$ cat src/rtl/apb_key_event_pkg.sv
// Register map, bit positions and event record shared by the APB key event block.
// Pure definitions; no logic, no latency, no flow control.
// Optional timestamp field is populated only when APB_KEY_EVENT_TIMESTAMP_EN is defined.
package apb_key_event_pkg;

  localparam logic [11:0] ADDR_STATUS = 12'h000;
  localparam logic [11:0] ADDR_EVENT  = 12'h004;
  localparam logic [11:0] ADDR_KEYS   = 12'h008;
  localparam logic [11:0] ADDR_CTRL   = 12'h00C;
  localparam logic [11:0] ADDR_TSTAMP = 12'h010;

  localparam int STATUS_EMPTY   = 0;
  localparam int STATUS_FULL    = 1;
  localparam int STATUS_OVF     = 2;
  localparam int STATUS_CNT_LSB = 4;

  localparam int EVENT_KEY_LSB = 0;
  localparam int EVENT_PRESS   = 8;
  localparam int EVENT_VALID   = 9;
  localparam int EVENT_TS_LSB  = 16;

  localparam int CTRL_EN      = 0;
  localparam int CTRL_IRQ_EN  = 1;
  localparam int CTRL_OVF_CLR = 2;

  localparam int KEY_IDX_W = 4;
  localparam int TS_W      = 16;

  typedef struct packed {
    logic [TS_W-1:0]      tstamp;
    logic                 press;
    logic [KEY_IDX_W-1:0] key;
  } event_t;

  localparam int EVENT_W = $bits(event_t);

  function automatic logic [31:0] event_word(input event_t e);
    logic [31:0] w;
    w = '0;
    w[EVENT_KEY_LSB +: KEY_IDX_W] = e.key;
    w[EVENT_PRESS]                = e.press;
    w[EVENT_VALID]                = 1'b1;
    w[EVENT_TS_LSB +: TS_W]       = e.tstamp;
    return w;
  endfunction

endpackage

$ cat src/rtl/key_debounce.sv
// Two-flop synchroniser plus stability counter for one key; level_o is 1 while pressed.
// Accepts a change after DEBOUNCE_CYCLES consecutive cycles of the new synced level.
// No backpressure: change_o is a single-cycle strobe the parent must capture.
module key_debounce #(
  parameter int DEBOUNCE_CYCLES = 100000,
  parameter int KEY_ACTIVE_LOW  = 1
) (
  input  logic clk_i,
  input  logic rst_i,
  input  logic key_i,
  output logic level_o,
  output logic change_o
);

  localparam int              CNT_W   = (DEBOUNCE_CYCLES > 1) ? $clog2(DEBOUNCE_CYCLES) : 1;
  localparam logic [CNT_W-1:0] CNT_MAX = CNT_W'(DEBOUNCE_CYCLES - 1);
  localparam logic            INV     = (KEY_ACTIVE_LOW != 0);

  logic             sync_q0;
  logic             sync_q1;
  logic             stable_q;
  logic [CNT_W-1:0] cnt_q;
  logic             pressed_raw;

  // Flops hold "pressed" polarity, so reset value 0 means released for either pin sense.
  assign pressed_raw = key_i ^ INV;
  assign change_o    = (sync_q1 != stable_q) && (cnt_q == CNT_MAX);
  assign level_o     = stable_q;

  always_ff @(posedge clk_i) begin
    if (rst_i) begin
      sync_q0  <= 1'b0;
      sync_q1  <= 1'b0;
      stable_q <= 1'b0;
      cnt_q    <= '0;
    end else begin
      sync_q0 <= pressed_raw;
      sync_q1 <= sync_q0;
      if (sync_q1 == stable_q) begin
        cnt_q <= '0;
      end else if (change_o) begin
        stable_q <= sync_q1;
        cnt_q    <= '0;
      end else begin
        cnt_q <= cnt_q + 1'b1;
      end
    end
  end

endmodule

$ cat src/rtl/apb_key_event.sv
// APB3 key event peripheral: debounced keys -> press/release events -> FIFO popped via EVENT reads.
// Zero-wait-state APB; events reach the FIFO 2 cycles after debounce acceptance, irq_o one cycle later.
// No backpressure on keys: a push into a full FIFO is dropped and sets sticky overflow. Macro: APB_KEY_EVENT_TIMESTAMP_EN.
module apb_key_event
  import apb_key_event_pkg::*;
#(
  parameter int N_KEYS          = 3,
  parameter int DEBOUNCE_CYCLES = 100000,
  parameter int FIFO_DEPTH      = 8,
  parameter int KEY_ACTIVE_LOW  = 1
) (
  input  logic              clk_i,
  input  logic              rst_i,
  input  logic [11:0]       apb_paddr,
  input  logic              apb_psel,
  input  logic              apb_penable,
  input  logic              apb_pwrite,
  input  logic [31:0]       apb_pwdata,
  output logic [31:0]       apb_prdata,
  output logic              apb_pready,
  output logic              apb_pslverr,
  input  logic [N_KEYS-1:0] key_i,
  output logic              irq_o
);

  localparam int AW = $clog2(FIFO_DEPTH);
  localparam int CW = AW + 1;

  logic [N_KEYS-1:0]    level;
  logic [N_KEYS-1:0]    change;
  logic [N_KEYS-1:0]    pending_q;
  logic [N_KEYS-1:0]    grant;
  logic [KEY_IDX_W-1:0] grant_idx;
  logic                 found;

  logic ctrl_en_q;
  logic irq_en_q;
  logic ovf_q;

  event_t          mem [FIFO_DEPTH];
  logic [AW-1:0]   wr_ptr_q;
  logic [AW-1:0]   rd_ptr_q;
  logic [CW-1:0]   count_q;
  logic [31:0]     count_ext;
  logic            empty;
  logic            full;
  event_t          push_ev;

  logic access;
  logic rd_acc;
  logic wr_acc;
  logic sel_event;
  logic sel_ctrl;
  logic hit;
  logic pop;
  logic push_req;
  logic push;
  logic ovf_set;
  logic [31:0] rdata;
  logic unused_pwdata;

  for (genvar i = 0; i < N_KEYS; i++) begin : g_key
    key_debounce #(
      .DEBOUNCE_CYCLES(DEBOUNCE_CYCLES),
      .KEY_ACTIVE_LOW (KEY_ACTIVE_LOW)
    ) u_deb (
      .clk_i   (clk_i),
      .rst_i   (rst_i),
      .key_i   (key_i[i]),
      .level_o (level[i]),
      .change_o(change[i])
    );
  end

`ifdef APB_KEY_EVENT_TIMESTAMP_EN
  localparam int               TICK_W   = (DEBOUNCE_CYCLES > 1) ? $clog2(DEBOUNCE_CYCLES) : 1;
  localparam logic [TICK_W-1:0] TICK_MAX = TICK_W'(DEBOUNCE_CYCLES - 1);

  logic [TICK_W-1:0] tick_cnt_q;
  logic [TS_W-1:0]   ts_q;

  always_ff @(posedge clk_i) begin
    if (rst_i) begin
      tick_cnt_q <= '0;
      ts_q       <= '0;
    end else if (tick_cnt_q == TICK_MAX) begin
      tick_cnt_q <= '0;
      ts_q       <= ts_q + 1'b1;
    end else begin
      tick_cnt_q <= tick_cnt_q + 1'b1;
    end
  end
`endif

  // Fixed priority: lowest pending key index wins each cycle.
  always_comb begin
    grant     = '0;
    grant_idx = '0;
    found     = 1'b0;
    for (int i = 0; i < N_KEYS; i++) begin
      if (pending_q[i] && !found) begin
        grant[i]  = 1'b1;
        grant_idx = KEY_IDX_W'(i);
        found     = 1'b1;
      end
    end
  end

  always_comb begin
    push_ev       = '0;
    push_ev.key   = grant_idx;
    push_ev.press = |(level & grant);
`ifdef APB_KEY_EVENT_TIMESTAMP_EN
    push_ev.tstamp = ts_q;
`endif
  end

  assign access    = apb_psel & apb_penable;
  assign rd_acc    = access & ~apb_pwrite;
  assign wr_acc    = access & apb_pwrite;
  assign sel_event = (apb_paddr == ADDR_EVENT);
  assign sel_ctrl  = (apb_paddr == ADDR_CTRL);

  assign empty     = (count_q == '0);
  assign full      = (count_q == CW'(FIFO_DEPTH));
  assign count_ext = 32'(count_q);

  assign pop      = rd_acc & sel_event & ~empty;
  assign push_req = ctrl_en_q & (|pending_q);
  // A pop in the same cycle frees the slot, so a full FIFO can still accept.
  assign push     = push_req & (~full | pop);
  assign ovf_set  = push_req & full & ~pop;

  always_comb begin
    rdata = '0;
    hit   = 1'b1;
    case (apb_paddr)
      ADDR_STATUS: begin
        rdata[STATUS_EMPTY]          = empty;
        rdata[STATUS_FULL]           = full;
        rdata[STATUS_OVF]            = ovf_q;
        rdata[STATUS_CNT_LSB +: 4]   = count_ext[3:0];
      end
      ADDR_EVENT: begin
        if (!empty) rdata = event_word(mem[rd_ptr_q]);
      end
      ADDR_KEYS: rdata[N_KEYS-1:0] = level;
      ADDR_CTRL: begin
        rdata[CTRL_EN]     = ctrl_en_q;
        rdata[CTRL_IRQ_EN] = irq_en_q;
      end
`ifdef APB_KEY_EVENT_TIMESTAMP_EN
      ADDR_TSTAMP: rdata[TS_W-1:0] = ts_q;
`endif
      default: hit = 1'b0;
    endcase
  end

  assign apb_prdata    = access ? rdata : '0;
  assign apb_pready    = access;
  assign apb_pslverr   = access & ~hit;
  assign unused_pwdata = ^apb_pwdata[31:3];

  always_ff @(posedge clk_i) begin
    if (push) mem[wr_ptr_q] <= push_ev;
  end

  always_ff @(posedge clk_i) begin
    if (rst_i) begin
      pending_q <= '0;
      wr_ptr_q  <= '0;
      rd_ptr_q  <= '0;
      count_q   <= '0;
      ovf_q     <= 1'b0;
      ctrl_en_q <= 1'b0;
      irq_en_q  <= 1'b0;
      irq_o     <= 1'b0;
    end else begin
      // Disabled: flags are discarded so nothing stale is pushed on re-enable.
      if (ctrl_en_q) pending_q <= (pending_q & ~grant) | change;
      else           pending_q <= '0;

      if (push) wr_ptr_q <= wr_ptr_q + 1'b1;
      if (pop)  rd_ptr_q <= rd_ptr_q + 1'b1;
      count_q <= count_q + CW'(push) - CW'(pop);

      if (wr_acc && sel_ctrl) begin
        ctrl_en_q <= apb_pwdata[CTRL_EN];
        irq_en_q  <= apb_pwdata[CTRL_IRQ_EN];
        if (apb_pwdata[CTRL_OVF_CLR]) ovf_q <= 1'b0;
      end
      if (ovf_set) ovf_q <= 1'b1;

      irq_o <= irq_en_q & (~empty | ovf_q);
    end
  end

endmodule
$ cat config.mk
export PLATFORM = asap7
export DESIGN_NAME = apb_key_event
export DESIGN_NICKNAME = d
export VERILOG_FILES = /design/src/rtl/apb_key_event_pkg.sv /design/src/rtl/key_debounce.sv /design/src/rtl/apb_key_event.sv
export SDC_FILE = /design/constraint.sdc
export NUM_CORES = 1
export LEC_CHECK = 0
export ABC_AREA = 1
export BUFFER_PORTS_ARGS = -buffer_cell BUFx3_ASAP7_75t_R
export CORE_MARGIN = 1.5
export CORE_UTILIZATION = 40
export CORNER = BC
export CTS_CLUSTER_SIZE = 24
export DETAILED_ROUTE_END_ITERATION = 12
export GPL_ROUTABILITY_DRIVEN = 0
export SLEW_MARGIN = 20
export SYNTH_ARGS = -nofsm -noshare
export SYNTH_HDL_FRONTEND = slang
export SYNTH_SLANG_ARGS = --single-unit
$ cat constraint.sdc
# times in ps, capacitances in fF
create_clock -name clk_i -period 380 [get_ports clk_i]
set_input_delay 76 -clock clk_i [delete_from_list [all_inputs] [get_ports clk_i]]
set_output_delay 76 -clock clk_i [all_outputs]
set_load 5 [all_outputs]
* After elaboration in Yosys (flattened, before gate mapping)
Memory sizes are Yosys's and may differ from the RTL's. A register that Yosys moved wholly into a read port is not among the register bits.
Cells that the tools add are included.
** Word-level totals
- Bits in registers :: 77
- Bits in writable memories :: 40
- Logic and storage cells :: 114
- Memories :: 1
** Memories
- mem :: words 8, bits a word 5, read ports 1, clocked after memory_dff 1, wr ports 1, RTL line apb_key_event.sv:40 : event_t mem [FIFO_DEPTH];
** Cells by class
- Add/sub/neg operators :: 7
- Equality and inequality tests :: 13
- Mux-type cells :: 21
- Bitwise gates (word level) :: 29
- Reduce and logical (&&, ||, !) cells :: 23
** Operators by type and width (count)
- 2-to-1 mux 32 bit :: 2
- adder 17 x 1 -> 17 bit (second input constant) :: 3
- == test 17 bit (second input constant) :: 3
- == test 12 x 4 -> 1 bit (second input constant) :: 2
- 2-to-1 mux 24 bit :: 1
- OR reduction 3 bit :: 5
- == test 12 x 3 -> 1 bit (second input constant) :: 1
- zero test 12 bit :: 1
- 2-to-1 mux 1 bit :: 12
- inverter 1 bit :: 12
- AND 1 bit :: 11
- case mux 2 bit (4 select lines) :: 1
- case mux 4 bit (2 select lines) :: 1
- AND reduction 2 bit :: 4
- adder 3 x 1 -> 3 bit (second input constant) :: 2
- AND 3 bit :: 2
- logical AND 1 bit :: 6
- 2-to-1 mux 3 bit :: 2
- adder 4 x 1 -> 4 bit :: 1
- == test 4 bit (second input constant) :: 1
- zero test 4 bit :: 1
- 2-to-1 mux 4 bit :: 1
- nonzero test 2 bit :: 2
- OR reduction 4 bit :: 1
- 9 further kinds :: 15

* Logic depth before layout (Yosys ltp)
Gate-level depths: netlist of run 1.
- Word-level depth :: 10
- Mapped depth :: 11

* Modules after synthesis
A second synthesis of run 1 with hierarchy kept.
** Unflattened totals
- Cells, all modules :: 719
- Area, all modules :: 88.719 µm²
** Modules (own cells, without submodules)
- key_debounce :: times used 3, cells an instance 134, area an instance 16.927 µm², sequential area each 5.832 µm²
- apb_key_event :: times used 1, cells an instance 317, area an instance 37.937 µm², sequential area each 12.830 µm²

* Worst setup path after synthesis of run 1
No wires, ideal clock.
- Kind :: input-to-output
- Start :: input port apb_paddr[6]
- End :: output port apb_prdata[0]
- Arrival :: 200.7 ps
- Required time :: 304.0 ps
- Path slack :: 103.3 ps
- Cell stages on the path :: 8
- Path through :: NOR2x1 NAND2x1 NOR2x1 AND3x1 AOI22x1 OA21x2 NAND2x1 AND3x1
** Between the ends
- Longest elaborated chain between the ends :: 3
** RTL lines
- start, declared :: RTL line apb_key_event.sv:14 : input logic [11:0] apb_paddr,
- == test 12 x 4 -> 1 bit (tied with other cells) :: RTL line apb_key_event.sv:137 : case (apb_paddr)
- case mux 2 bit (4 select lines) (*) :: RTL line apb_key_event.sv:137
- 2-to-1 mux 32 bit (*) :: RTL line apb_key_event.sv:159 : assign apb_prdata = access ? rdata : '0;
- end, declared :: RTL line apb_key_event.sv:19 : output logic [31:0] apb_prdata,
Every way passes the cells marked *; elsewhere a longest branch is shown, timed or not.

==> results of run 1 <==
through the flow:
stage	power [µW]	hold WS, ps
2_1_floorplan	456	32.8
3_3_place_gp	460	33.2
3_5_place_dp	460	33.6
4_1_cts	711	27.0
5_1_grt	724	25.3
6_report	706	29.2
state kept, by name (all words and copies together) (netlist names), named ones only:
name and cells:
g_key.u_deb.cnt_q 51, mem 24, count_q 4, g_key.u_deb.level_o 3
g_key.u_deb.sync_q0 3, g_key.u_deb.sync_q1 3, pending_q 3, rd_ptr_q 3
wr_ptr_q 3, ctrl_en_q 1, irq_en_q 1, irq_o 1
ovf_q 1
worst max-delay path: cells and delay by family (launching register included):
kind                   cells  cell delay [ps]
flip-flops                 1               65
AO/OA/AOI/OAI              4               73
AND/OR/NAND/NOR            2               27
buffers and inverters      2               55
layout make-up:
cell class / instances / area share
multi-input combinational: 391 / 0.472
sequential: 104 / 0.365
inverter: 98 / 0.0522
timing repair buffer: 35 / 0.0369
tap: 100 / 0.0351
clock buffer: 11 / 0.0192
tie: 23 / 0.0121
clock inverter: 5 / 0.00738
cells by family after synthesis:
logic type               Yosys count  share of synthesized area
AND/OR/NAND/NOR                  266                      0.340
buffers and inverters            128                     0.0868
AO/OA/AOI/OAI                    115                      0.152
flip-flops                       104                      0.398
XOR/XNOR                           9                     0.0190
adder cells (fa/ha/maj)            1                    0.00268
other                              1                   0.000575
power by group:
| group | switching (µW) | leakage (µW) | total (µW) | internal, µW |
|---|---|---|---|---|
| Sequential | 1.02 | 0.0163 | 411 | 410 |
| Clock | 145 | 0.00166 | 263 | 118 |
| Combinational | 21.7 | 0.0339 | 32.2 | 10.5 |
metal layers:
| metal | part of all wire | routed length [µm] | vias up |
|---|---|---|---|
| M1 | - | - | 2024 |
| M2 | 0.44 | 550 | 2524 |
| M3 | 0.47 | 587 | 143 |
| M4 | 0.062 | 77 | 27 |
| M5 | 0.018 | 22 | 0 |
| M6 | 0 | 0 | 0 |
| M7 | 0 | 0 | - |
cell usage in the layout (no fill, tap or decap), types with 2 or more instances in the layout:
master    synthesis  layout
AND3x1           54      54
OR2x2             2       2
NAND2x1          76      76
AND5x1            3       3
AND4x1            5       5
BUFx3             1      35
NOR2x1           62      62
NOR3x1            3       3
TIELOx1           1      23
INVx1            96      96
AOI21x1          16      16
INVx3             1       5
OA211x2           4       4
NOR2x2            6       6
OR4x1             8       8
NAND3x1           4       4
AO21x1           52      52
AOI22x1           3       3
OAI21x1          11      11
NAND2x2          12      12
AND2x2           21      21
BUFx4             0       9
AND3x2            3       3
XNOR2x2           2       2
AND2x4            2       2
DFFHQNx1        104     104
XOR2x2            7       7
NAND3x2           2       2
OA21x2           28      28
path summary, 6_finish.rpt:
check	startpoint	end	slack (ps)	cells after the start
worst max-delay path	flop	apb_prdata[0]	30	8
worst min-delay path	key_i[2]	g_key[2].u_deb.sync_q0	29	2
worst max register to register	count_q[1]	wr_ptr_q[2]	132	9
worst min register to register	g_key[0].u_deb.sync_q0	g_key[0].u_deb.sync_q1	31	1
==> metrics.txt, run 1 <==
number of unique standard cell types used by synthesis 36; category of the most critical setup path reg2out; GRT Resource Usage Total 0.0545; worst IR drop on VDD 3.73 mV; Slowest cell on crit path DFFHQNx1; clock insertion delay at the later pin of the skew report ~50 ps; count of boundary I/O pins just under 90; final period demand of the worst path about 350 ps; Area Growth Syn to Fin 9.02%; register area around 30 µm²; depth of the CTS H-tree 3; Post-route DRC 0; vertical die dimension 16.8 µm; number of pins with negative max-slew slack in the final report 0; post-synthesis instance area between 70 and 80 µm²; footprint of the multi-input gates 39.1 µm²; clock slew at the register clock pins of the worst setup and hold paths around 22 ps; number of core rows 50; register bit count reported by yosys around 100; Placeable Area ~190 µm²; endpoint required time on the critical path slightly above 300 ps; final worst path period share 0.921; max-cap violations 0; count of routing violations after the opening detailed-route iteration 94; register area share after synthesis 0.398; instance count after placement with tap cells included 751; Detailed Place HPWL 965 µm; final-layout fill cell count between 900 and 1000; Setup Buffers After CTS 0; unrepaired setup endpoints after global routing false; element type at the critical path end output pin; cell taking the most area after synthesis DFFHQNx1; global-route wire length before repair roughly 2 mm; ratio of routed vias to standard cells approximately 6.2; initial core utilization 0.409; type of element launching the critical path flop; drt wl/cell 1.61 µm; cell with the most instances after synthesis DFFHQNx1; leftover overflow at the end of global routing 0; final design utilization 0.446; slack of the critical path roughly 30 ps; antenna diode count 0; Max FO, Critical Path 11; Commonest cells post-synth DFFHQNx1, INVx1, NAND2x1; aggregate routed wire length 1.24 mm; area share of the leading cell type in the synthesized netlist 0.398; setup tns final 0 ps; detailed-router iteration count before antenna repair 3; number of antenna-violating nets in the routed design 0; routing layer with the top usage in global route M2; crit path DAT 274 ps; clock buffer count from CTS 9; fraction of layout instances using a drive strength above 1 0.216; minimum setup slack after placement about 80 ps; cell leakage power slightly above 0.05 µW; total die area 282 µm²; average footprint of a synthesized cell 0.122 µm²; M4 GRT Util 0.0213; chain of cells forming the critical path INVx1 -> AO21x1 -> AO21x1 -> AO21x1 -> AO21x1 -> NAND2x1 -> AND3x1 -> BUFx3; status finished, final reports clean; placed standard-cell area 80.8 µm²; transition time at the pin with the least slew margin 74.0 ps; Via Count between 4000 and 5000; number of standard cells in the layout, taps in and fillers out between 700 and 800; slowest cell delay on critical path around 65 ps; Critical Path Most Common Cell AO21x1; most area-consuming cells after synthesis DFFHQNx1, NAND2x1, NOR2x1; asr flop ratio synth 0; Buffers on Ports 34; total of endpoints with negative setup slack in the final report 0; final cell area excluding filler cells between 80 and 90 µm²; root buffer cell BUFx4; TritonCTS clock tree built; number of hold-repair buffers added at the cts stage 0; worst min-delay path category in2reg; Synth Instances approximately 620; worst setup skew after layout 3.40 ps; PostCTS Resize Cnt 0; nets 715; worst relative slew slack 0.769; overall die width 16.8 µm; total power density per cell area about 8500 nW/µm²; M3 Usage GRT 0.107; Synth Flop Type DFFHQNx1; maximum buffer depth of the clock tree 2; Hold Vio Cnt, Final 0; Highest Clock Rate about 2900 MHz; Synthesis Warnings 1; pin count of the biggest net entering global routing 18; GR Util M2 0.125; number of global-route vias before repair approximately 4500; Sink Count approximately 100
(Power assumes the default switching activity.)
==> inputs of run 2 (changes only) <==
--- a/config.mk
+++ b/config.mk
@@ -7,6 +7,7 @@
 export LEC_CHECK = 0
 export ABC_AREA = 1
 export BUFFER_PORTS_ARGS = -buffer_cell BUFx3_ASAP7_75t_R
+export CORE_ASPECT_RATIO = 0.7
 export CORE_MARGIN = 1.5
 export CORE_UTILIZATION = 40
 export CORNER = BC
==> metrics.txt, run 2 (synthesized netlist as in run 1, its figures left out) <==
PostCTS Resize Cnt 0; Max FO, Critical Path 11; total power density per cell area 8500 nW/µm²; number of standard cells in the layout, taps in and fillers out around 750; clock slew at the register clock pins of the worst setup and hold paths approximately 23 ps; drt wl/cell between 1.5 and 2 µm; max-cap violations 0; number of global-route vias before repair between 4000 and 5000; slowest cell delay on critical path between 60 and 70 ps; cell leakage power 0.0518 µW; Highest Clock Rate about 2900 MHz; TritonCTS clock tree built; register containing the most flip-flops in the final layout g_key.u_deb.cnt_q; Setup Buffers After CTS 0; endpoint required time on the critical path 304 ps; depth of the CTS H-tree 3; category of the most critical setup path reg2out; nets 715; number of antenna-violating nets in the routed design 0; number of hold-repair buffers added at the cts stage 0; GRT Resource Usage Total 0.0561; global-route wire length before repair ~2.1 mm; Critical Path Most Common Cell AO21x1; clock insertion delay at the later pin of the skew report roughly 50 ps; highest-count cells in the layout ignoring fill and taps DFFHQNx1, INVx1, NAND2x1, NOR2x1, AND3x1; status finished, final reports clean; worst min-delay path category in2reg; overall die width roughly 19 µm; unrepaired setup endpoints after global routing false; count of routing violations after the opening detailed-route iteration 75; worst relative slew slack 0.777; pin count of the biggest net entering global routing 17; leftover overflow at the end of global routing 0; Slowest cell on crit path DFFHQNx1; type of element launching the critical path flop; Buffers on Ports 34; chain of cells forming the critical path INVx1 -> AO21x1 -> AO21x1 -> AO21x1 -> AO21x1 -> NAND2x1 -> AND3x1 -> BUFx3; Via Count about 4700; Post-route DRC 0; clock buffer count from CTS 9; maximum buffer depth of the clock tree 2; instance count after placement with tap cells included ~740; Hold Vio Cnt, Final 0; vertical die dimension between 10 and 15 µm; worst IR drop on VDD approximately 3.7 mV; number of core rows 42; total die area 283 µm²; crit path DAT 272 ps; Area Growth Syn to Fin 8.37%; final-layout fill cell count just over 900; setup tns final 0 ps; most common cell after layout, fill and taps aside DFFHQNx1; final period demand of the worst path between 300 and 400 ps; Sink Count around 100; number of flip-flops in the largest register 51; transition time at the pin with the least slew margin roughly 71 ps; initial core utilization 0.407; largest registers in the final layout g_key.u_deb.cnt_q x51, mem x24, count_q x4; count of boundary I/O pins 87; Placeable Area between 150 and 200 µm²; final worst path period share 0.915; element type at the critical path end output pin; fraction of layout instances using a drive strength above 1 0.216; ratio of routed vias to standard cells 6.32; antenna diode count 0; number of pins with negative max-slew slack in the final report 0; Detailed Place HPWL 994 µm; aggregate routed wire length around 1.3 mm; worst setup skew after layout between 3 and 4 ps; total of endpoints with negative setup slack in the final report 0; detailed-router iteration count before antenna repair 3; root buffer cell BUFx4
[run 2: changes by cell type in the layout (fill, tap and decap cells not counted), sizes merged]
| cell | delta |
|---|---|
| BUF | +3 |
| INV | -3 |
[run 2: worst paths after layout]
| path | to | startpoint | slack, ps | cells past startpoint |
|---|---|---|---|---|
| hold / removal | g_key[1].u_deb.sync_q0 | key_i[1] | 30 | 2 |
| setup reg to reg | mem[7][1] | count_q[1] | 133 | 9 |
| hold reg to reg | g_key[0].u_deb.sync_q1 | g_key[0].u_deb.sync_q0 | 31 | 1 |
| setup / recovery | apb_prdata[0] | flop | 32 | 8 |
[run 2: through the flow]
step	cell area (µm²)	utilization	setup WS [ps]	hold WS (ps)	power [µW]
final	82.5	0.442	32.2	29.6	701
after global placement	80.3	0.430	79.0	33.4	460
after floorplan	77.1	-	103	32.8	456
after global routing	82.5	0.442	21.5	26.9	719
after CTS	82.5	0.442	32.2	27.7	707
after detailed placement	80.3	0.430	79.3	33.2	460
[run 2: worst max-delay path, delay by kind of cell, from the launching register on]
family | cells | cell delay, ps
flip-flops | 1 | 64
buffers and inverters | 2 | 54
AO/OA/AOI/OAI | 4 | 72
AND/OR/NAND/NOR | 2 | 27
[run 2: layout make-up]
| type | count | area (µm²) | share of cell area |
|---|---|---|---|
| multi-input combinational | 391 | 39.1 | 0.474 |
| sequential | 104 | 30.3 | 0.368 |
| inverter | 98 | 4.33 | 0.0525 |
| timing repair buffer | 35 | 3.06 | 0.0371 |
| tap | 84 | 2.45 | 0.0297 |
| clock buffer | 14 | 1.78 | 0.0216 |
| tie | 23 | 1.01 | 0.0122 |
| clock inverter | 2 | 0.394 | 0.00477 |
[run 2: routing by layer]
layer | routed length, µm | global-route usage | up-vias
M7 | 0 | 0 | -
M6 | 0 | 0 | 0
M5 | 20 | 0.0117 | 0
M4 | 98 | 0.0242 | 22
M3 | 507 | 0.0927 | 199
M2 | 639 | 0.147 | 2499
M1 | - | - | 2023
[run 2: power breakdown]
part           total [µW]  internal [µW]  switching [µW]
registers             411            410            1.00
logic                32.1           10.5            21.6
clock network         258            118             140
total                 701            539             163
